<file path="config.mk">
export PLATFORM = asap7
export DESIGN_NAME = xrv_dbus_arb_flat
export DESIGN_NICKNAME = d
export VERILOG_FILES = /design/src/rtl/xrv_dbus_arb_if.sv /design/src/rtl/xrv_dbus_arb.sv /design/src/flat_wrapper.sv
export SDC_FILE = /design/constraint.sdc
export NUM_CORES = 1
export LEC_CHECK = 0
export BUFFER_PORTS_ARGS = -buffer_cell BUFx2_ASAP7_75t_R
export CAP_MARGIN = 20
export CORE_MARGIN = 1.2
export CORE_UTILIZATION = 35
export CORNER = TC
export CTS_BUF_LIST = BUFx4_ASAP7_75t_R
export DETAILED_ROUTE_END_ITERATION = 8
export GPL_TIMING_DRIVEN = 0
export PLACE_DENSITY = 0.86
export RECOVER_POWER = 25
export REMOVE_ABC_BUFFERS = 1
export SYNTH_ARGS = -nofsm -noshare
export SYNTH_HDL_FRONTEND = slang
export SYNTH_SLANG_ARGS = --single-unit
</file>
<file path="constraint.sdc">
# times in ps, capacitances in fF
create_clock -name clk -period 355 [get_ports clk]
set_input_delay 17.75 -clock clk [delete_from_list [all_inputs] [get_ports clk]]
set_output_delay 17.75 -clock clk [all_outputs]
set_load 1 [all_outputs]
</file>
<file path="src/rtl/xrv_dbus_arb_if.sv">
// Bundle of both master ports and the shared slave port of the data-bus arbiter.
// The slave modport is the arbiter's view; the master modport is the surrounding environment.
interface xrv_dbus_arb_if;
    logic [31:0] m0_addr;
    logic        m0_wr_req;
    logic [3:0]  m0_be;
    logic [31:0] m0_wr_data;
    logic        m0_wr_ready;
    logic        m0_rd_req;
    logic        m0_rd_ready;
    logic [31:0] m0_rd_data;
    logic        m0_err;

    logic [31:0] m1_addr;
    logic        m1_wr_req;
    logic [3:0]  m1_be;
    logic [31:0] m1_wr_data;
    logic        m1_wr_ready;
    logic        m1_rd_req;
    logic        m1_rd_ready;
    logic [31:0] m1_rd_data;
    logic        m1_err;

    logic [31:0] s_addr;
    logic [3:0]  s_be;
    logic [31:0] s_wr_data;
    logic        s_wr_req;
    logic        s_rd_req;
    logic        s_wr_ready;
    logic        s_rd_ready;
    logic [31:0] s_rd_data;

    modport slave (
        input  m0_addr, m0_wr_req, m0_be, m0_wr_data, m0_rd_req,
        output m0_wr_ready, m0_rd_ready, m0_rd_data, m0_err,
        input  m1_addr, m1_wr_req, m1_be, m1_wr_data, m1_rd_req,
        output m1_wr_ready, m1_rd_ready, m1_rd_data, m1_err,
        output s_addr, s_be, s_wr_data, s_wr_req, s_rd_req,
        input  s_wr_ready, s_rd_ready, s_rd_data
    );

    modport master (
        output m0_addr, m0_wr_req, m0_be, m0_wr_data, m0_rd_req,
        input  m0_wr_ready, m0_rd_ready, m0_rd_data, m0_err,
        output m1_addr, m1_wr_req, m1_be, m1_wr_data, m1_rd_req,
        input  m1_wr_ready, m1_rd_ready, m1_rd_data, m1_err,
        input  s_addr, s_be, s_wr_data, s_wr_req, s_rd_req,
        output s_wr_ready, s_rd_ready, s_rd_data
    );
endinterface

</file>
<file path="src/rtl/xrv_dbus_arb.sv">
// Two-master arbiter for the core data bus: one outstanding transfer, grant held until the
// slave completes, the master withdraws, or the grant times out with an error completion.
module xrv_dbus_arb #(
    parameter bit RR_EN   = 1'b1,
    parameter int TIMEOUT = 255,
    parameter int TO_W    = 8
) (
    input  logic          clk,
    input  logic          rstb,
    xrv_dbus_arb_if.slave bus
);

    typedef enum logic [1:0] {
        IDLE = 2'd0,
        GNT0 = 2'd1,
        GNT1 = 2'd2
    } state_t;

    localparam bit            TO_EN   = (TIMEOUT != 0);
    localparam logic [TO_W-1:0] TO_LAST = TO_W'((TIMEOUT > 0) ? TIMEOUT - 1 : 0);
    localparam logic [31:0]   TO_DATA = 32'hDEAD_BEEF;

    state_t          state;
    logic            last_m1;
    logic [TO_W-1:0] to_cnt;

    logic        m0_req, m1_req;
    logic        in_gnt;
    logic        k_wr_req, k_rd_req, k_req;
    logic        done_ok, to_hit;
    logic        cpl_wr, cpl_rd;
    logic [31:0] cpl_data;

    assign m0_req   = bus.m0_wr_req | bus.m0_rd_req;
    assign m1_req   = bus.m1_wr_req | bus.m1_rd_req;
    assign in_gnt   = (state == GNT0) || (state == GNT1);
    assign k_wr_req = (state == GNT1) ? bus.m1_wr_req : bus.m0_wr_req;
    assign k_rd_req = (state == GNT1) ? bus.m1_rd_req : bus.m0_rd_req;
    assign k_req    = k_wr_req | k_rd_req;

    // Slave completions only count for the request type the granted master actually raised.
    assign done_ok  = in_gnt && ((bus.s_wr_ready && k_wr_req) || (bus.s_rd_ready && k_rd_req));
    assign to_hit   = TO_EN && in_gnt && k_req && !done_ok && (to_cnt == TO_LAST);

    assign cpl_wr   = k_wr_req && (bus.s_wr_ready || to_hit);
    assign cpl_rd   = k_rd_req && (bus.s_rd_ready || to_hit);
    assign cpl_data = to_hit ? TO_DATA :
                      (k_rd_req && bus.s_rd_ready) ? bus.s_rd_data : 32'h0;

    always_comb begin
        bus.s_addr      = 32'h0;
        bus.s_be        = 4'h0;
        bus.s_wr_data   = 32'h0;
        bus.s_wr_req    = 1'b0;
        bus.s_rd_req    = 1'b0;
        bus.m0_wr_ready = 1'b0;
        bus.m0_rd_ready = 1'b0;
        bus.m0_rd_data  = 32'h0;
        bus.m0_err      = 1'b0;
        bus.m1_wr_ready = 1'b0;
        bus.m1_rd_ready = 1'b0;
        bus.m1_rd_data  = 32'h0;
        bus.m1_err      = 1'b0;
        case (state)
            GNT0: begin
                bus.s_addr      = bus.m0_addr;
                bus.s_be        = bus.m0_be;
                bus.s_wr_data   = bus.m0_wr_data;
                bus.s_wr_req    = bus.m0_wr_req;
                bus.s_rd_req    = bus.m0_rd_req;
                bus.m0_wr_ready = cpl_wr;
                bus.m0_rd_ready = cpl_rd;
                bus.m0_rd_data  = cpl_data;
                bus.m0_err      = to_hit;
            end
            GNT1: begin
                bus.s_addr      = bus.m1_addr;
                bus.s_be        = bus.m1_be;
                bus.s_wr_data   = bus.m1_wr_data;
                bus.s_wr_req    = bus.m1_wr_req;
                bus.s_rd_req    = bus.m1_rd_req;
                bus.m1_wr_ready = cpl_wr;
                bus.m1_rd_ready = cpl_rd;
                bus.m1_rd_data  = cpl_data;
                bus.m1_err      = to_hit;
            end
            default: ;
        endcase
    end

    // last_m1 resets high so M0 wins the first tie after reset.
    always_ff @(posedge clk or negedge rstb) begin
        if (!rstb) begin
            state   <= IDLE;
            last_m1 <= 1'b1;
            to_cnt  <= '0;
        end else begin
            case (state)
                IDLE: begin
                    to_cnt <= '0;
                    if (m0_req && (!m1_req || !RR_EN || last_m1)) begin
                        state <= GNT0;
                    end else if (m1_req) begin
                        state <= GNT1;
                    end
                end
                GNT0, GNT1: begin
                    if (!k_req || done_ok || to_hit) begin
                        state   <= IDLE;
                        last_m1 <= (state == GNT1);
                        to_cnt  <= '0;
                    end else begin
                        to_cnt <= to_cnt + TO_W'(1);
                    end
                end
                default: begin
                    state  <= IDLE;
                    to_cnt <= '0;
                end
            endcase
        end
    end

endmodule

</file>
<file path="src/flat_wrapper.sv">
// flat-port wrapper written by rule: the top's interface ports become plain ports
module xrv_dbus_arb_flat 
#(
    parameter bit RR_EN   = 1'b1,
    parameter int TIMEOUT = 255,
    parameter int TO_W    = 8
)
  (clk, rstb, bus_m0_addr, bus_m0_wr_req, bus_m0_be, bus_m0_wr_data, bus_m0_rd_req, bus_m0_wr_ready, bus_m0_rd_ready, bus_m0_rd_data, bus_m0_err, bus_m1_addr, bus_m1_wr_req, bus_m1_be, bus_m1_wr_data, bus_m1_rd_req, bus_m1_wr_ready, bus_m1_rd_ready, bus_m1_rd_data, bus_m1_err, bus_s_addr, bus_s_be, bus_s_wr_data, bus_s_wr_req, bus_s_rd_req, bus_s_wr_ready, bus_s_rd_ready, bus_s_rd_data);
  xrv_dbus_arb_if bus_i ();
  input  logic clk;
  input  logic rstb;
  input wire logic [$bits(bus_i.m0_addr)-1:0] bus_m0_addr;
  input wire logic [$bits(bus_i.m0_wr_req)-1:0] bus_m0_wr_req;
  input wire logic [$bits(bus_i.m0_be)-1:0] bus_m0_be;
  input wire logic [$bits(bus_i.m0_wr_data)-1:0] bus_m0_wr_data;
  input wire logic [$bits(bus_i.m0_rd_req)-1:0] bus_m0_rd_req;
  output wire logic [$bits(bus_i.m0_wr_ready)-1:0] bus_m0_wr_ready;
  output wire logic [$bits(bus_i.m0_rd_ready)-1:0] bus_m0_rd_ready;
  output wire logic [$bits(bus_i.m0_rd_data)-1:0] bus_m0_rd_data;
  output wire logic [$bits(bus_i.m0_err)-1:0] bus_m0_err;
  input wire logic [$bits(bus_i.m1_addr)-1:0] bus_m1_addr;
  input wire logic [$bits(bus_i.m1_wr_req)-1:0] bus_m1_wr_req;
  input wire logic [$bits(bus_i.m1_be)-1:0] bus_m1_be;
  input wire logic [$bits(bus_i.m1_wr_data)-1:0] bus_m1_wr_data;
  input wire logic [$bits(bus_i.m1_rd_req)-1:0] bus_m1_rd_req;
  output wire logic [$bits(bus_i.m1_wr_ready)-1:0] bus_m1_wr_ready;
  output wire logic [$bits(bus_i.m1_rd_ready)-1:0] bus_m1_rd_ready;
  output wire logic [$bits(bus_i.m1_rd_data)-1:0] bus_m1_rd_data;
  output wire logic [$bits(bus_i.m1_err)-1:0] bus_m1_err;
  output wire logic [$bits(bus_i.s_addr)-1:0] bus_s_addr;
  output wire logic [$bits(bus_i.s_be)-1:0] bus_s_be;
  output wire logic [$bits(bus_i.s_wr_data)-1:0] bus_s_wr_data;
  output wire logic [$bits(bus_i.s_wr_req)-1:0] bus_s_wr_req;
  output wire logic [$bits(bus_i.s_rd_req)-1:0] bus_s_rd_req;
  input wire logic [$bits(bus_i.s_wr_ready)-1:0] bus_s_wr_ready;
  input wire logic [$bits(bus_i.s_rd_ready)-1:0] bus_s_rd_ready;
  input wire logic [$bits(bus_i.s_rd_data)-1:0] bus_s_rd_data;
  assign bus_i.m0_addr = bus_m0_addr;
  assign bus_i.m0_wr_req = bus_m0_wr_req;
  assign bus_i.m0_be = bus_m0_be;
  assign bus_i.m0_wr_data = bus_m0_wr_data;
  assign bus_i.m0_rd_req = bus_m0_rd_req;
  assign bus_m0_wr_ready = bus_i.m0_wr_ready;
  assign bus_m0_rd_ready = bus_i.m0_rd_ready;
  assign bus_m0_rd_data = bus_i.m0_rd_data;
  assign bus_m0_err = bus_i.m0_err;
  assign bus_i.m1_addr = bus_m1_addr;
  assign bus_i.m1_wr_req = bus_m1_wr_req;
  assign bus_i.m1_be = bus_m1_be;
  assign bus_i.m1_wr_data = bus_m1_wr_data;
  assign bus_i.m1_rd_req = bus_m1_rd_req;
  assign bus_m1_wr_ready = bus_i.m1_wr_ready;
  assign bus_m1_rd_ready = bus_i.m1_rd_ready;
  assign bus_m1_rd_data = bus_i.m1_rd_data;
  assign bus_m1_err = bus_i.m1_err;
  assign bus_s_addr = bus_i.s_addr;
  assign bus_s_be = bus_i.s_be;
  assign bus_s_wr_data = bus_i.s_wr_data;
  assign bus_s_wr_req = bus_i.s_wr_req;
  assign bus_s_rd_req = bus_i.s_rd_req;
  assign bus_i.s_wr_ready = bus_s_wr_ready;
  assign bus_i.s_rd_ready = bus_s_rd_ready;
  assign bus_i.s_rd_data = bus_s_rd_data;
  xrv_dbus_arb #(.RR_EN(RR_EN), .TIMEOUT(TIMEOUT), .TO_W(TO_W)) u_core (.clk(clk), .rstb(rstb), .bus(bus_i));
endmodule
</file>
* Word-level counts from Yosys, hierarchy flattened
Cells that the tools add are included. W data, S select, Z words.
Cells by class: div/mod/pow operators 0, reduce and logical (&&, ||, !) cells 23, muxes and demuxes 23, $mul 0, equality and inequality tests 5, shift-type cells 0, $lt $le $gt $ge 0, add/subtract/negate cells 1, bitwise gates (word level) 3
Operators by type and width (count):
- $mux W32 | 4
- $pmux W32 S2 | 2
- $mux W8 | 2
- $logic_and A1 B1 Y1 | 9
- $add A8 B1 Y8 const B | 1
- $eq A8 B8 Y1 const B | 1
- $mux W1 | 8
- $pmux W4 S2 | 1
- $logic_or A1 B1 Y1 | 7
- $mux W2 | 3
- $pmux W1 S2 | 2
- $pmux W2 S2 | 1
- $reduce_and A2 Y1 | 2
- $logic_not A1 Y1 | 3
- $ne A3 B1 Y1 const B | 1
- $or A1 B1 Y1 | 3
- $eq A2 B1 Y1 const B | 1
- $eq A2 B2 Y1 const B | 1
- $logic_not A2 Y1 | 1
- $ne A2 B1 Y1 const B | 1
- $reduce_or A2 Y1 | 1
Storage, ports and cells: bits in latches 0, register bits 11, memory bits (read-only) 0, bits in writable memories 0, memories kept 0, output and inout bits 140, word-level logic and storage cells 58, bits of input ports 176

* Logic depth before layout (Yosys ltp)
Gate-level depths: netlist of the first run.
word-level depth 11, mapped depth 8, gate-level depth less buffers 5

* Worst setup path after synthesis of the first run
Ideal clock, no wire load.
kind reg2out, from register u_core.to_cnt[2], to output port bus_m1_rd_data[19], path buffers 2, path slack 70.4 ps, cell stages (with the launch flop) 8, arrival 266.8 ps, data required time 337.2 ps, cell sequence DFFASRHQNx1 OR4x1 OR5x1 INVx1 AND4x1 BUFx6f BUFx6f OA21x2
Between the ends: longest elaborated chain between the ends 4
RTL lines:
- start, declared | RTL line xrv_dbus_arb.sv:25 | logic [TO_W-1:0] to_cnt;
- start signal, assigned | RTL line xrv_dbus_arb.sv:113 | to_cnt <= to_cnt + TO_W'(1);
- $eq A8 B8 Y1 | RTL line xrv_dbus_arb.sv:43 | assign to_hit = TO_EN && in_gnt && k_req && !done_ok && (to_cnt == TO_LAST);
- $logic_and A1 B1 Y1 | RTL line xrv_dbus_arb.sv:43
- $mux W32 | RTL line xrv_dbus_arb.sv:47 | assign cpl_data = to_hit ? TO_DATA :
- $mux W32 | RTL line xrv_dbus_arb.sv:64 | case (state)
- end, declared | RTL line flat_wrapper.sv:28 | output wire logic [$bits(bus_i.m1_rd_data)-1:0] bus_m1_rd_data;
Every way passes these cells.

* Worst setup path after layout of the first run
from register u_core.state[1], to output port bus_m0_rd_data[27]
Between the ends: longest elaborated chain between the ends 10, elaborated cells on any way between the ends 17, those cells by class eq/ne (2); mux (5); bitwise (1); reduce/logical (9)
RTL lines:
- start, declared | RTL line xrv_dbus_arb.sv:23 | state_t state;
- start signal, assigned | RTL line xrv_dbus_arb.sv:94 | state <= IDLE;
- start signal, assigned | RTL line xrv_dbus_arb.sv:102 | state <= GNT0;
- start signal, assigned | RTL line xrv_dbus_arb.sv:104 | state <= GNT1;
- $eq A2 B2 Y1 | RTL line xrv_dbus_arb.sv:36, xrv_dbus_arb.sv:37, xrv_dbus_arb.sv:38
- $mux W1 (on tied branches) | RTL line xrv_dbus_arb.sv:37, xrv_dbus_arb.sv:38
- $logic_and A1 B1 Y1 (on tied branches) | RTL line xrv_dbus_arb.sv:42, xrv_dbus_arb.sv:48
- $logic_or A1 B1 Y1 | RTL line xrv_dbus_arb.sv:42 | assign done_ok = in_gnt && ((bus.s_wr_ready && k_wr_req) || (bus.s_rd_ready && k_rd_req));
- $logic_and A1 B1 Y1 | RTL line xrv_dbus_arb.sv:42
- $logic_not A1 Y1 | RTL line xrv_dbus_arb.sv:43
- $logic_and A1 B1 Y1 (2 in series) | RTL line xrv_dbus_arb.sv:43
- $mux W32 | RTL line xrv_dbus_arb.sv:47
- $mux W32 (*) | RTL line xrv_dbus_arb.sv:64
- end, declared | RTL line flat_wrapper.sv:19 | output wire logic [$bits(bus_i.m0_rd_data)-1:0] bus_m0_rd_data;
Mark *: on every way between the ends. The rest lies on a longest branch, timed or not.

==> results of run 1 <==
sequential cells by signal, summed over array words and instances, names as in the netlist:
signal	flops
u_core.to_cnt	8
u_core.state	2
u_core.last_m1	1
cell type report:
type,instances,area [um2]
fillers,451,26.5
well taps,68,1.98
multi-input cells,222,24.5
inverters,8,0.379
repair buffers,343,26.8
tie cells,11,0.481
flip-flops and latches,11,4.17
clock buffers,4,0.408
power by group through the flow:
stage	clock (uW)	combinational [uW]	sequential (uW)
floorplan	0	249	46.4
CTS	31.8	508	45.3
finish	32.2	509	45.5
detailed placement	0	454	48.6
global route	33.1	530	46.3
global placement	0	449	48.0
synthesized netlist by cell type (all sizes together), types with 4 or more instances:
master and number:
AND2 41, AND3 16, AO21 4, AO22 70, BUF 31, DFFASRHQN 11
INV 8, NAND2 10, OA21 50, OA211 6, OR2 5, OR4 4
per-layer routing:
metal	vias up	share of wire, %	track usage, %
M7	-	0	0
M6	0	0	0
M5	0	11	8.09
M4	201	19	10.1
M3	524	40	26.5
M2	2263	30	29.6
M1	1664	-	-
critical path, delay by kind of cell (launching register included):
kind | cells | cell delay [ps]
flops | 1 | 72
buf+inv | 5 | 101
compound gates | 1 | 21
simple gates | 3 | 103
repair_timing:
item,CTS,global route
pin swaps,20,6
hold endpoints to repair,11,0
gates cloned,10,0
resized for setup,42,2
setup buffers,18,0
hold buffers,2,0
setup endpoints to repair,148,50
logic make-up (layout without fill, tap and decap cells):
group	after synthesis	count (layout)	synth area share (%)
xor gates and xnor gates	2	2	1.04
and+or+nand+nor	82	87	24.1
buffers and inverters	39	355	9.99
other	1	11	0.142
AOI/OAI and AO/OA	133	133	51.1
DFF	11	11	13.5
worst max-delay path by stage:
stage	from	to	slack, ps	cells past startpoint
floorplan	u_core.state[0]	bus_m0_rd_ready	-142	5
global placement	u_core.state[0]	bus_m0_rd_ready	-222	6
detailed placement	u_core.state[0]	bus_m1_rd_data[27]	-154	9
CTS	u_core.state[1]	bus_m1_rd_data[27]	-6	9
global route	u_core.state[1]	bus_m0_rd_data[15]	-17	10
finish	u_core.state[1]	bus_m0_rd_data[27]	-12	9
metrics by stage:
step           worst slack, ps  power (uW)  instances  setup TNS (ps)  util (%)
6_report                 -12.3         587        667            -363      68.9
5_1_grt                  -16.6         609        667            -565      68.9
4_1_cts                  -5.66         585        667            -111      68.8
3_5_place_dp              -154         503        633           -7157      63.2
3_3_place_gp              -222         497        630          -12329      62.7
2_1_floorplan             -142         295        247           -7479         -
==> results.txt, run 1 <==
The flow ran to the end, but the final reports show violations. The checks that failed: setup timing. The synthesized netlist occupies a cell area of 30.8 um2. The tools report the worst endpoint required time as 337 ps. In this run the critical register-to-register path is captured at u_core.to_cnt[4]. The root buffer cell chosen for the clock tree is BUFx4.

The floorplan step defined a core boundary enclosing 85.3 um2. The power per unit of standard cell area came out at 9990 nW/um2. The critical path goes through INVx2 > AND2x6 > OR2x2 > AND4x2 > BUFx6f > BUFx12f > BUFx6f > OA21x2 > BUFx3.

After detailed routing, the number of vias per cell comes to 6.97. The number of pins with negative max-slew slack in the final report was 0. The number of cells traversed by the worst register-to-register path was 6; the switching part of the total was 45.3%. The logs give 4293 for the number of global-route vias before repair and 47 ps for the clock insertion delay at the later pin of the skew report. In the layout the commonest cells are BUFx2, AO22x1, OA21x2.

The run gives 545 um as the wire length the detailed router placed on M2. Along the worst path, the maximum fanout reaches 25. The most used flip-flop cell after synthesis is DFFASRHQNx1. The synthesized design contains 11 register bits. After global routing the overflow that remains totals 0. For the pin with the worst max-slew slack, the measured transition is 90.6 ps.

VDD sags by at most 3.21 mV. After layout, the worst path uses 103% of the clock period. H-tree depth: 1. The cell accounting for the most synthesized area was AO22x1. At the worst endpoint, the arrival time is 350 ps. Averaged over all synthesized cells, the footprint is 0.115 um2. In this run the power spent charging and discharging nets is 266 uW. In the final layout, the share of cells above drive strength 1 is 77.3%. The area growth from synthesis to layout is 90.7%.

TritonCTS created 3 clock buffers. The logs give 13.5% for the part of the Yosys area used for sequential elements and 58.7 um2 for the cell area after layout. Post-detailed-placement half-perimeter wirelength: 1410 um. The run gives 86.8% as the portion of total power attributed to combinational logic. The count of nets left with antenna violations once routing finished came out at 0.

In this run the tool buffered the top-level ports with 315 buffer cells. Entering global routing, the biggest net connects 55 pins. The floorplan die width is 11.8 um. The relative max-transition margin is 71.7%, and the total number of vias is 4652. The tools report the number of max-cap violations as 0. The pre-antenna-repair detailed-routing pass consisted of 3 iterations. The routed length on M3 was 731 um; the worst clock skew on the final layout was 1.65 ps. The clock drives 11 sinks.

The largest single stage delay on the critical path is 72 ps. Setup repair after global routing could not meet its margin everywhere. The part of the power in registers is 7.7%.

The logs give 72 ps for the slack of the worst reg-to-reg path and 321 uW for the internal power consumption. The logs give 0.0626 uW for the leakage dissipation and 139 um2 for the area of the die. The minimum period implied by the final worst setup slack works out to 367 ps.

The run gives 5.5% as the clock network fraction of design power. The slack of the critical path is -12.3 ps. By instance count, the cell type seen most on the critical path is BUFx6f. In this run the count of I/O pins placed on the die edge is 316.

The area share of the largest cell type after synthesis came out at 29.8%. The logs give 48 for the final number of setup-violating endpoints and 1830 um for the final wirelength. The worst setup path is captured at an output port. In the post-synthesis netlist, the biggest area contributors are AO22x1, OA21x2, DFFASRHQNx1. The tools report the standard cell area after detailed placement as 53.9 um2. In the detailed route, the total length drawn on M4 is 346 um. The average wire length per cell after detail routing came out at 2.74 um.

At the end of routability-driven placement, the weighted congestion stood at 0.577. The library cell used most frequently in the layout, excluding fill and tap cells, is BUFx2. The number of violations reported at the end of detailed-routing iteration 0 was 108. Starting utilization of the core area: 36.1%. Start-to-end type of the worst setup path: reg2out.

Proportion of register bits with asynchronous set or reset after synthesis: 100%. The run gives 0 as the number of hold violations in the final report. For this run, design rule violations remaining after detail routing come to 0. The die extent in y came out at 11.8 um. The tools report the startpoint of the worst-slack reg-to-reg timing path as u_core.state[1]. TritonCTS built the clock tree.

In this run, distinct cell masters in the synthesized netlist total 27. Path class of the lowest-slack min-delay path: in2async. Global-route usage over all layers: 15.0%. The worst setup path is launched from a flop. The floorplan has 34 rows. Library cell contributing the largest single delay on the critical path: DFFASRHQNx1.

At the end of the flow, the number of nets in the layout was 776. The number of warnings issued by yosys was 1; the fmax was 2.72 GHz. 0 antenna diodes ended up in the layout. Clock-pin slew was measured on the worst setup and hold paths at 16 ps.

No sink is reached through more buffers than the 2 on the longest clock path. The wire length of the first global-routing pass was 2580 um. The tightest hold path in the finished design has a slack of 0.960 ps. Synthesis produced 268 cells.
(Power assumes the default switching activity.)
==> inputs of run 2 (changes only) <==
ABC_AREA = 1   (was default)
CORE_UTILIZATION = 37   (was 35)
PLACE_DENSITY = 0.87   (was 0.86)
==> run 2 against run 1 <==
  * The flow still finishes with violations (setup timing)
  * Sequential cell count stayed put
  * Sequential power is 4% lower
  * Clock-buffer cell count stayed put
  * Synthesized area is 12% higher
  * Non-clock buffer count is 2 higher
  * Critical path type unchanged
  * Highest routed layer unchanged
==> results.txt, run 2 <==
For the worst setup path, the data required time is 337 ps. Total global routing overflow: 0. The starting utilization of the core area is 38.0%. The tools report the worst clock skew on the final layout as 1.74 ps. Detailed routing inserted a total of 4811 vias. After floorplanning, the core was sized to cover 90.3 um2.

Counting instances in the post-synthesis netlist gives the leading cell types as AO22x1, AOI21x1, NAND2x1, BUFx2, NOR2x1. In this run the core area contains 35 standard-cell rows. Setup repair after global routing could not meet its margin everywhere. A synthesized cell averages 0.121 um2. Adding up every negative setup slack in the final design gives -1.85 ps. For this run, the total global-route usage over all layers was measured as 13.7%. The logs give -0.886 ps for the slack of the critical path and 0 for the number of pins with negative max-slew slack in the final report. The average wire length per cell after detail routing is 2.68 um, and the relative max-transition margin is 48.1%.

By startpoint and endpoint, the worst setup path is classified as reg2out. In this run the worst path has a maximum fanout of 13. The signal on the critical path passes through BUFx3 > NAND3x2 > AOI21x1 > NOR2x2 > AND3x4 > BUFx6f > INVx8 > AOI21x1 > BUFx3. Setup violations remaining at the end of the flow were counted as 3. The logs give 0 for the final antenna diode count and 0 for the number of remaining DRC errors. The largest registers in the layout are u_core.to_cnt: 8 flops, u_core.state: 2 flops, u_core.last_m1: 1 flops.

The final core area utilization came out at 69.8%. Flip-flop and latch count after synthesis: 11. The congestion estimate from routability-driven global placement came to 0.564.

The clock net in this run drives a total of 11 sinks. Of the cells placed in the final design, the portion with a size suffix greater than 1 is 60.9%. After clock tree synthesis, the clock-pin slew on the worst setup and hold paths is 16 ps. The run gives 691 uW as the overall power. The number of max-cap violations came out at 0. By instance count, the leading cell after synthesis is AO22x1. For this run, the register share of the synthesized area comes to 12.1%. The cell area after synthesis is 34.4 um2. The worst endpoint data arrival time is 338 ps, and the critical path depth in cells is 9.

For the fmax, the log shows 2.81 GHz. The remaining antenna violation count is 0, and the number of warnings issued by yosys is 1. Top flip-flop cell by instance count after synthesis: DFFASRHQNx1. From left edge to right edge, the die measures 12.0 um.

The die covers 145 um2. Register bank with the most flops: u_core.to_cnt. The library cell used most frequently in the layout, excluding fill and tap cells, is BUFx2. The cell type group with the largest total delay on the critical path was buffers and inverters. The number of different library cells in the post-synthesis netlist was 28. The library cells used most frequently in the layout, excluding fill and tap cells, are BUFx2, AO22x1, BUFx3. CTS placed an instance of BUFx4 at the clock tree root. In this run the power density over the cells is 11000 nW/um2.

Wire length of the first global-routing pass: 2520 um. The clock passes through at most 2 buffers. The run gives 3 as the clock buffer count from CTS.

For the routed length on M3, the log shows 800 um. After detailed routing, the number of vias per cell comes to 6.96. The cell area after layout is 63.0 um2. Total length of routed M4 wires: 309 um. The H-tree depth was 1; the number of hold violations in the final report was 0. From synthesis to final layout, the design area changed by 83.5%. The die extent in y is 12.0 um.

For the pin with the worst max-slew slack, the measured transition is 166 ps. The number of flip-flops in the largest register was 8; the delay contributed by the slowest stage of the critical path was 78 ps. Clock latency on the worst-skew pair, taken at its later pin, is 49 ps. After detailed placement, the total cell area comes to 58.2 um2. The net count of the finished layout is 798. The slowest stage of the critical path is the DFFASRHQNx1 cell.

The logs give 3.59 mV for the worst ir drop on vdd and 316 for the boundary pin count. The proportion of register bits with asynchronous set or reset after synthesis is 100%. The final critical path takes up 100% of the cycle.

The worst setup path is captured at an output port. The tools report the number of instances in the synthesized netlist as 285. The final reports fail on setup timing.

After layout, the minimum clock period comes to 356 ps. The tools report the number of violations reported at the end of detailed-routing iteration 0 as 60. The total buffers and inverters traversed by the critical path is 4.

TritonCTS built the clock tree. The number of cells traversed by the worst register-to-register path works out to 9. For this block, wires on M2 add up to 515 um.

Cell accounting for the most synthesized area: AO22x1. Summed over all nets, the half-perimeter wirelength after detailed placement is 1500 um. The logs give 1850 um for the final wirelength and 4380 for the number of global-route vias before repair. The run gives 3 as the detailed-routing iteration count for the pre-antenna-repair pass.

The min-delay analysis places its worst path in the category in2async. The run finished, with violations left. The worst setup path is launched from a flop. The leakage dissipation is 0.0616 uW, and the number of input and output port buffers inserted is 315. Ranked by total cell area, the synthesized netlist is headed by AO22x1, AOI21x1, DFFASRHQNx1. The area share of the largest cell type after synthesis works out to 26.0%. The tools report the maximum number of pins on one net before global-route repair as 47.
==> run 2: cell count changes in the layout (fill, tap and decap cells not counted), sizes merged, moves of 5 or more <==
cell	change
INV	+14
OA211	-6
OR2	-5
NAND2	+27
NOR2	+21
AND2	-41
AOI21	+56
OA21	-49
==> run 2: metal layers <==
metal	vias up	track usage, %	part of all wire [%]
M6	0	0	0
M1	1694	-	-
M5	0	9.23	12
M4	219	8.36	17
M2	2349	25.0	28
M7	-	0	0
M3	549	25.1	43
==> run 2: final timing paths <==
path                                 start                 to  slack (ps)
setup / recovery           u_core.state[0]  bus_m1_rd_data[5]        -0.9
hold / removal                        rstb   u_core.to_cnt[0]          15
setup reg to reg           u_core.state[0]     u_core.last_m1          60
hold reg to reg             u_core.last_m1     u_core.last_m1          62
max in group asynchronous             rstb     u_core.last_m1         305
min in group clk             bus_m1_rd_req    u_core.state[1]          19
==> run 2: power breakdown <==
group | total [uW] | internal (uW) | switching (uW)
clock | 32.7 | 20.1 | 12.6
combinational | 614 | 288 | 326
sequential | 43.8 | 35.7 | 8.08
==> run 2: cell type report <==
type                    count  area, um2
repair buffers            345       27.6
fillers                   416       27.3
multi-input cells         228       26.5
flip-flops and latches     11       4.17
well taps                  70       2.04
inverters                  16       1.06
repair inverters            6      0.758
tie cells                  11      0.481
clock buffers               4      0.408
==> run 2: worst register-to-register path, delay by kind of cell (launching register included) <==
kind,cells,stage delay [ps]
buffers and inverters,2,55
and+or+nand+nor,5,100
AOI/OAI and AO/OA,2,43
DFF,1,78
==> run 2: repair_timing <==
action                     in CTS  in global routing
setup buffers                   9                  9
gates cloned                    2                  5
setup endpoints to repair     140                 84
hold buffers                    2                  1
pin swaps                       1                  6
hold endpoints to repair       11                  3
resized for setup              16                 70
==> run 2: logic make-up after synthesis <==
kind of cell | synth area share (%)
AO/OA/AOI/OAI | 47.2
XOR/XNOR | 2.33
buffers and inverters | 11.8
flip-flops | 12.1
other | 0.127
AND/OR/NAND/NOR | 26.3
==> run 2: per-stage QoR <==
| step | cells | setup slack (ps) | hold WS [ps] |
|---|---|---|---|
| 2_1_floorplan | 265 | -136 | -8.92 |
| 3_3_place_gp | 650 | -255 | 21.6 |
| 3_5_place_dp | 659 | -75.1 | 22.2 |
| 4_1_cts | 676 | -0.665 | 0.393 |
| 5_1_grt | 691 | -11.6 | 15.0 |
| 6_report | 691 | -0.886 | 15.4 |
==> inputs of run 3 (changes only) <==
CORE_MARGIN = 1   (was 1.2)
clock period = 375 ps   (was 355 ps; I/O delays follow)
==> run 3 against run 2 <==
  * The flow now finishes without violations
  * Highest routed layer unchanged
  * Total power is 8.8% lower
  * Largest cell class is now multi-input gates
  * Via count is 4.6% lower
  * Worst setup slack better by 9.3 ps
  * First-iteration DRC count is 3.3% lower
  * Clock power is 6% lower
  * Global-route usage is 0.93 points higher
==> results.txt, run 3 (synthesis results as in run 2) <==
For the total global routing overflow, the log shows 0. Leaving out fill and tap cells, the most frequent cell in the layout is BUFx2. The run gives 4352 as the number of global-route vias before repair.

The final layout contains routed wiring with a total length of 1750 um. The run gives 0 as the number of remaining DRC errors. Data arrives at the worst endpoint at 348 ps.

The run gives 3 as the detailed-routing iteration count for the pre-antenna-repair pass. TritonCTS built the clock tree. In the layout the commonest cells are BUFx2, AO22x1, AOI21x1. The register with the most flip-flops in the layout has 8 of them. Setup slack closes at 8.44 ps. Timing would allow up to 2.73 GHz. The layout has 509 filler cells. Setup total negative slack on the finished layout was measured at 0 ps. The run gives 0.601 as the final estimated routing congestion in global placement. The routed layout has 4589 vias.

The element type at the critical path end is an output port. The slowest stage of the critical path belongs to the cell DFFASRHQNx1. From synthesis to final layout, the design area changed by 74.7%. The min-delay analysis places its worst path in the category in2async.

Counting flops per register, the top entry is u_core.to_cnt. For the worst ir drop on vdd, the log shows 4.00 mV. STA classifies the critical path startpoint as a flop. Clock tree synthesis found a total of 11 sinks.

Tracing the worst setup path back leads to its startpoint at u_core.state[1]. The tools report the wire length of the first global-routing pass as 2460 um. The run gives 90.3 um2 as the core area.

The run finished with clean final reports. Clock skew on the completed layout was measured at 1.81 ps. The remaining antenna violation count came out at 0. The repair_antennas step left the layout with diodes totalling 0. The area of the die was 135 um2.

The tool flagged a number of max-cap violations equal to 0. After legalization and detailed placement, the total HPWL measured 1520 um. The number of violations reported at the end of detailed-routing iteration 0 came out at 58.

The placed instances occupy a cell area of 58.2 um2. The global-route usage over all layers is 14.6%, and the area occupied by registers is 4.17 um2. The average via count per standard cell was 6.80.

The final number of setup-violating endpoints was 0; the number of cells traversed by the worst register-to-register path was 7. The clock passes through at most 2 buffers. The worst slack after detailed placement came out at -42.0 ps.

The endpoint identified for the worst register-to-register timing path is u_core.state[1]. Together, buffers and inverters on the worst path number 5. The analysis attributes to cell leakage a power of 0.0529 uW. The tools report the placement row count as 35. The largest registers in the layout are u_core.to_cnt: 8 flops, u_core.state: 2 flops, u_core.last_m1: 1 flops. Clock-pin slew on the worst setup and hold paths: 16 ps. The number of input and output port buffers inserted is 315. The average wire length per cell after detail routing came out at 2.59 um. The worst setup path is of the reg2out kind.

For the H-tree depth, the log shows 1. The minimum period implied by the final worst setup slack works out to 367 ps. The worst endpoint required time is 356 ps, and the maximum net fanout on the critical path is 26. Pin placement for this block handled 316 I/O pins. The die extent in y is 11.6 um, and the number of hold violations in the final report is 0.

The startpoint identified for the worst register-to-register timing path is u_core.state[0]. In this run the number of cells on the critical path is 10. Clock tree synthesis inserted a total of 3 buffers. The end of the critical path is bus_m0_rd_data[2]. The slack of the worst reg-to-reg path was 79 ps; the layout net count was 782. The post-route fraction of the period consumed by the critical path is 97.8%. The fraction of final layout cells with drive strength greater than 1 is 59.3%, and the transition time at the pin with the least slew margin is 164 ps. For the footprint of the multi-input gates, the log shows 26.1 um2.

The delay contributed by the slowest stage of the critical path is 61 ps, and the floorplan die width is 11.6 um. The run gives 0 as the number of pins with negative max-slew slack in the final report. Once the floorplan was initialized, standard cells occupied 38.0% of the core. Dividing total power by cell area gives a power density of 10500 nW/um2. At the later pin of the worst-skew pair, clock insertion delay measures 48 ps.

Traced cell by cell, the critical path runs through BUFx3 > INVx5 > NAND3x1 > NAND2x1 > NOR2x1 > INVx1 > AND3x4 > CKINVDCx8 > AOI21x1 > BUFx2. The relative max-transition margin came out at 48.7%. The cell area after layout is 60.0 um2. Clock tree synthesis selected as its root buffer the cell BUFx4. Setup repair after global routing left no endpoint under its margin. The cell family contributing the most delay on the critical path is buffers and inverters. Entering global routing, the biggest net connects 53 pins.
## run 3: layout make-up
| type | instances | share of cell area [%] |
|---|---|---|
| inverters | 16 | 1.65 |
| repair inverters | 1 | 0.534 |
| well taps | 70 | 3.40 |
| tie cells | 11 | 0.802 |
| clock buffers | 4 | 0.680 |
| flip-flops and latches | 11 | 6.95 |
| repair buffers | 334 | 42.5 |
| multi-input cells | 228 | 43.5 |
## run 3: metrics by stage
| stage | total power (uW) | hold slack (ps) | instances | util (%) |
|---|---|---|---|---|
| final | 630 | 0.543 | 675 | 66.5 |
| after global routing | 656 | 2.23 | 675 | 66.5 |
| after CTS | 629 | 1.48 | 671 | 66.0 |
| after detailed placement | 580 | 23.0 | 658 | 64.4 |
| after global placement | 552 | 22.6 | 650 | 62.7 |
| after floorplan | 346 | -7.92 | 265 | - |
## run 3: worst register-to-register path: cells and delay by family, from the launching register on
family | cells | stage delay, ps
AO/OA/AOI/OAI | 1 | 23
XOR/XNOR | 1 | 42
buffers and inverters | 1 | 31
flip-flops | 1 | 74
AND/OR/NAND/NOR | 4 | 110
## run 3: worst min-delay path by stage
| stage | from | end | slack (ps) | cells past startpoint |
|---|---|---|---|---|
| after CTS | rstb | u_core.to_cnt[6] | 1 | 3 |
| after global routing | rstb | u_core.state[0] | 2 | 3 |
| after floorplan | rstb | u_core.last_m1 | -8 | 0 |
| final | rstb | u_core.to_cnt[1] | 0.5 | 3 |
| after detailed placement | rstb | u_core.to_cnt[4] | 23 | 1 |
| after global placement | rstb | u_core.to_cnt[4] | 23 | 1 |
## run 3: timing repair
item / CTS / global route
hold buffers: 2 / 0
resized for setup: 5 / 8
setup endpoints to repair: 136 / 49
pin swaps: 2 / 1
gates cloned: 1 / 1
setup buffers: 6 / 3
hold endpoints to repair: 11 / 0
## run 3: power by group
group / switching [uW] / leakage (uW) / total, uW / internal [uW]
sequential: 7.06 / 0.00166 / 40.8 / 33.8
clock: 11.9 / 0.000477 / 30.9 / 19.0
combinational: 299 / 0.0508 / 558 / 260
## run 3: per-layer routing
layer	vias up	share of wire [%]	wire length [um]	global-route usage, %
M6	0	0	0	0
M1	1664	-	-	-
M7	-	0	0	0
M4	244	16	276	8.69
M2	2206	26	463	25.3
M3	475	43	749	26.9
M5	0	15	261	11.8
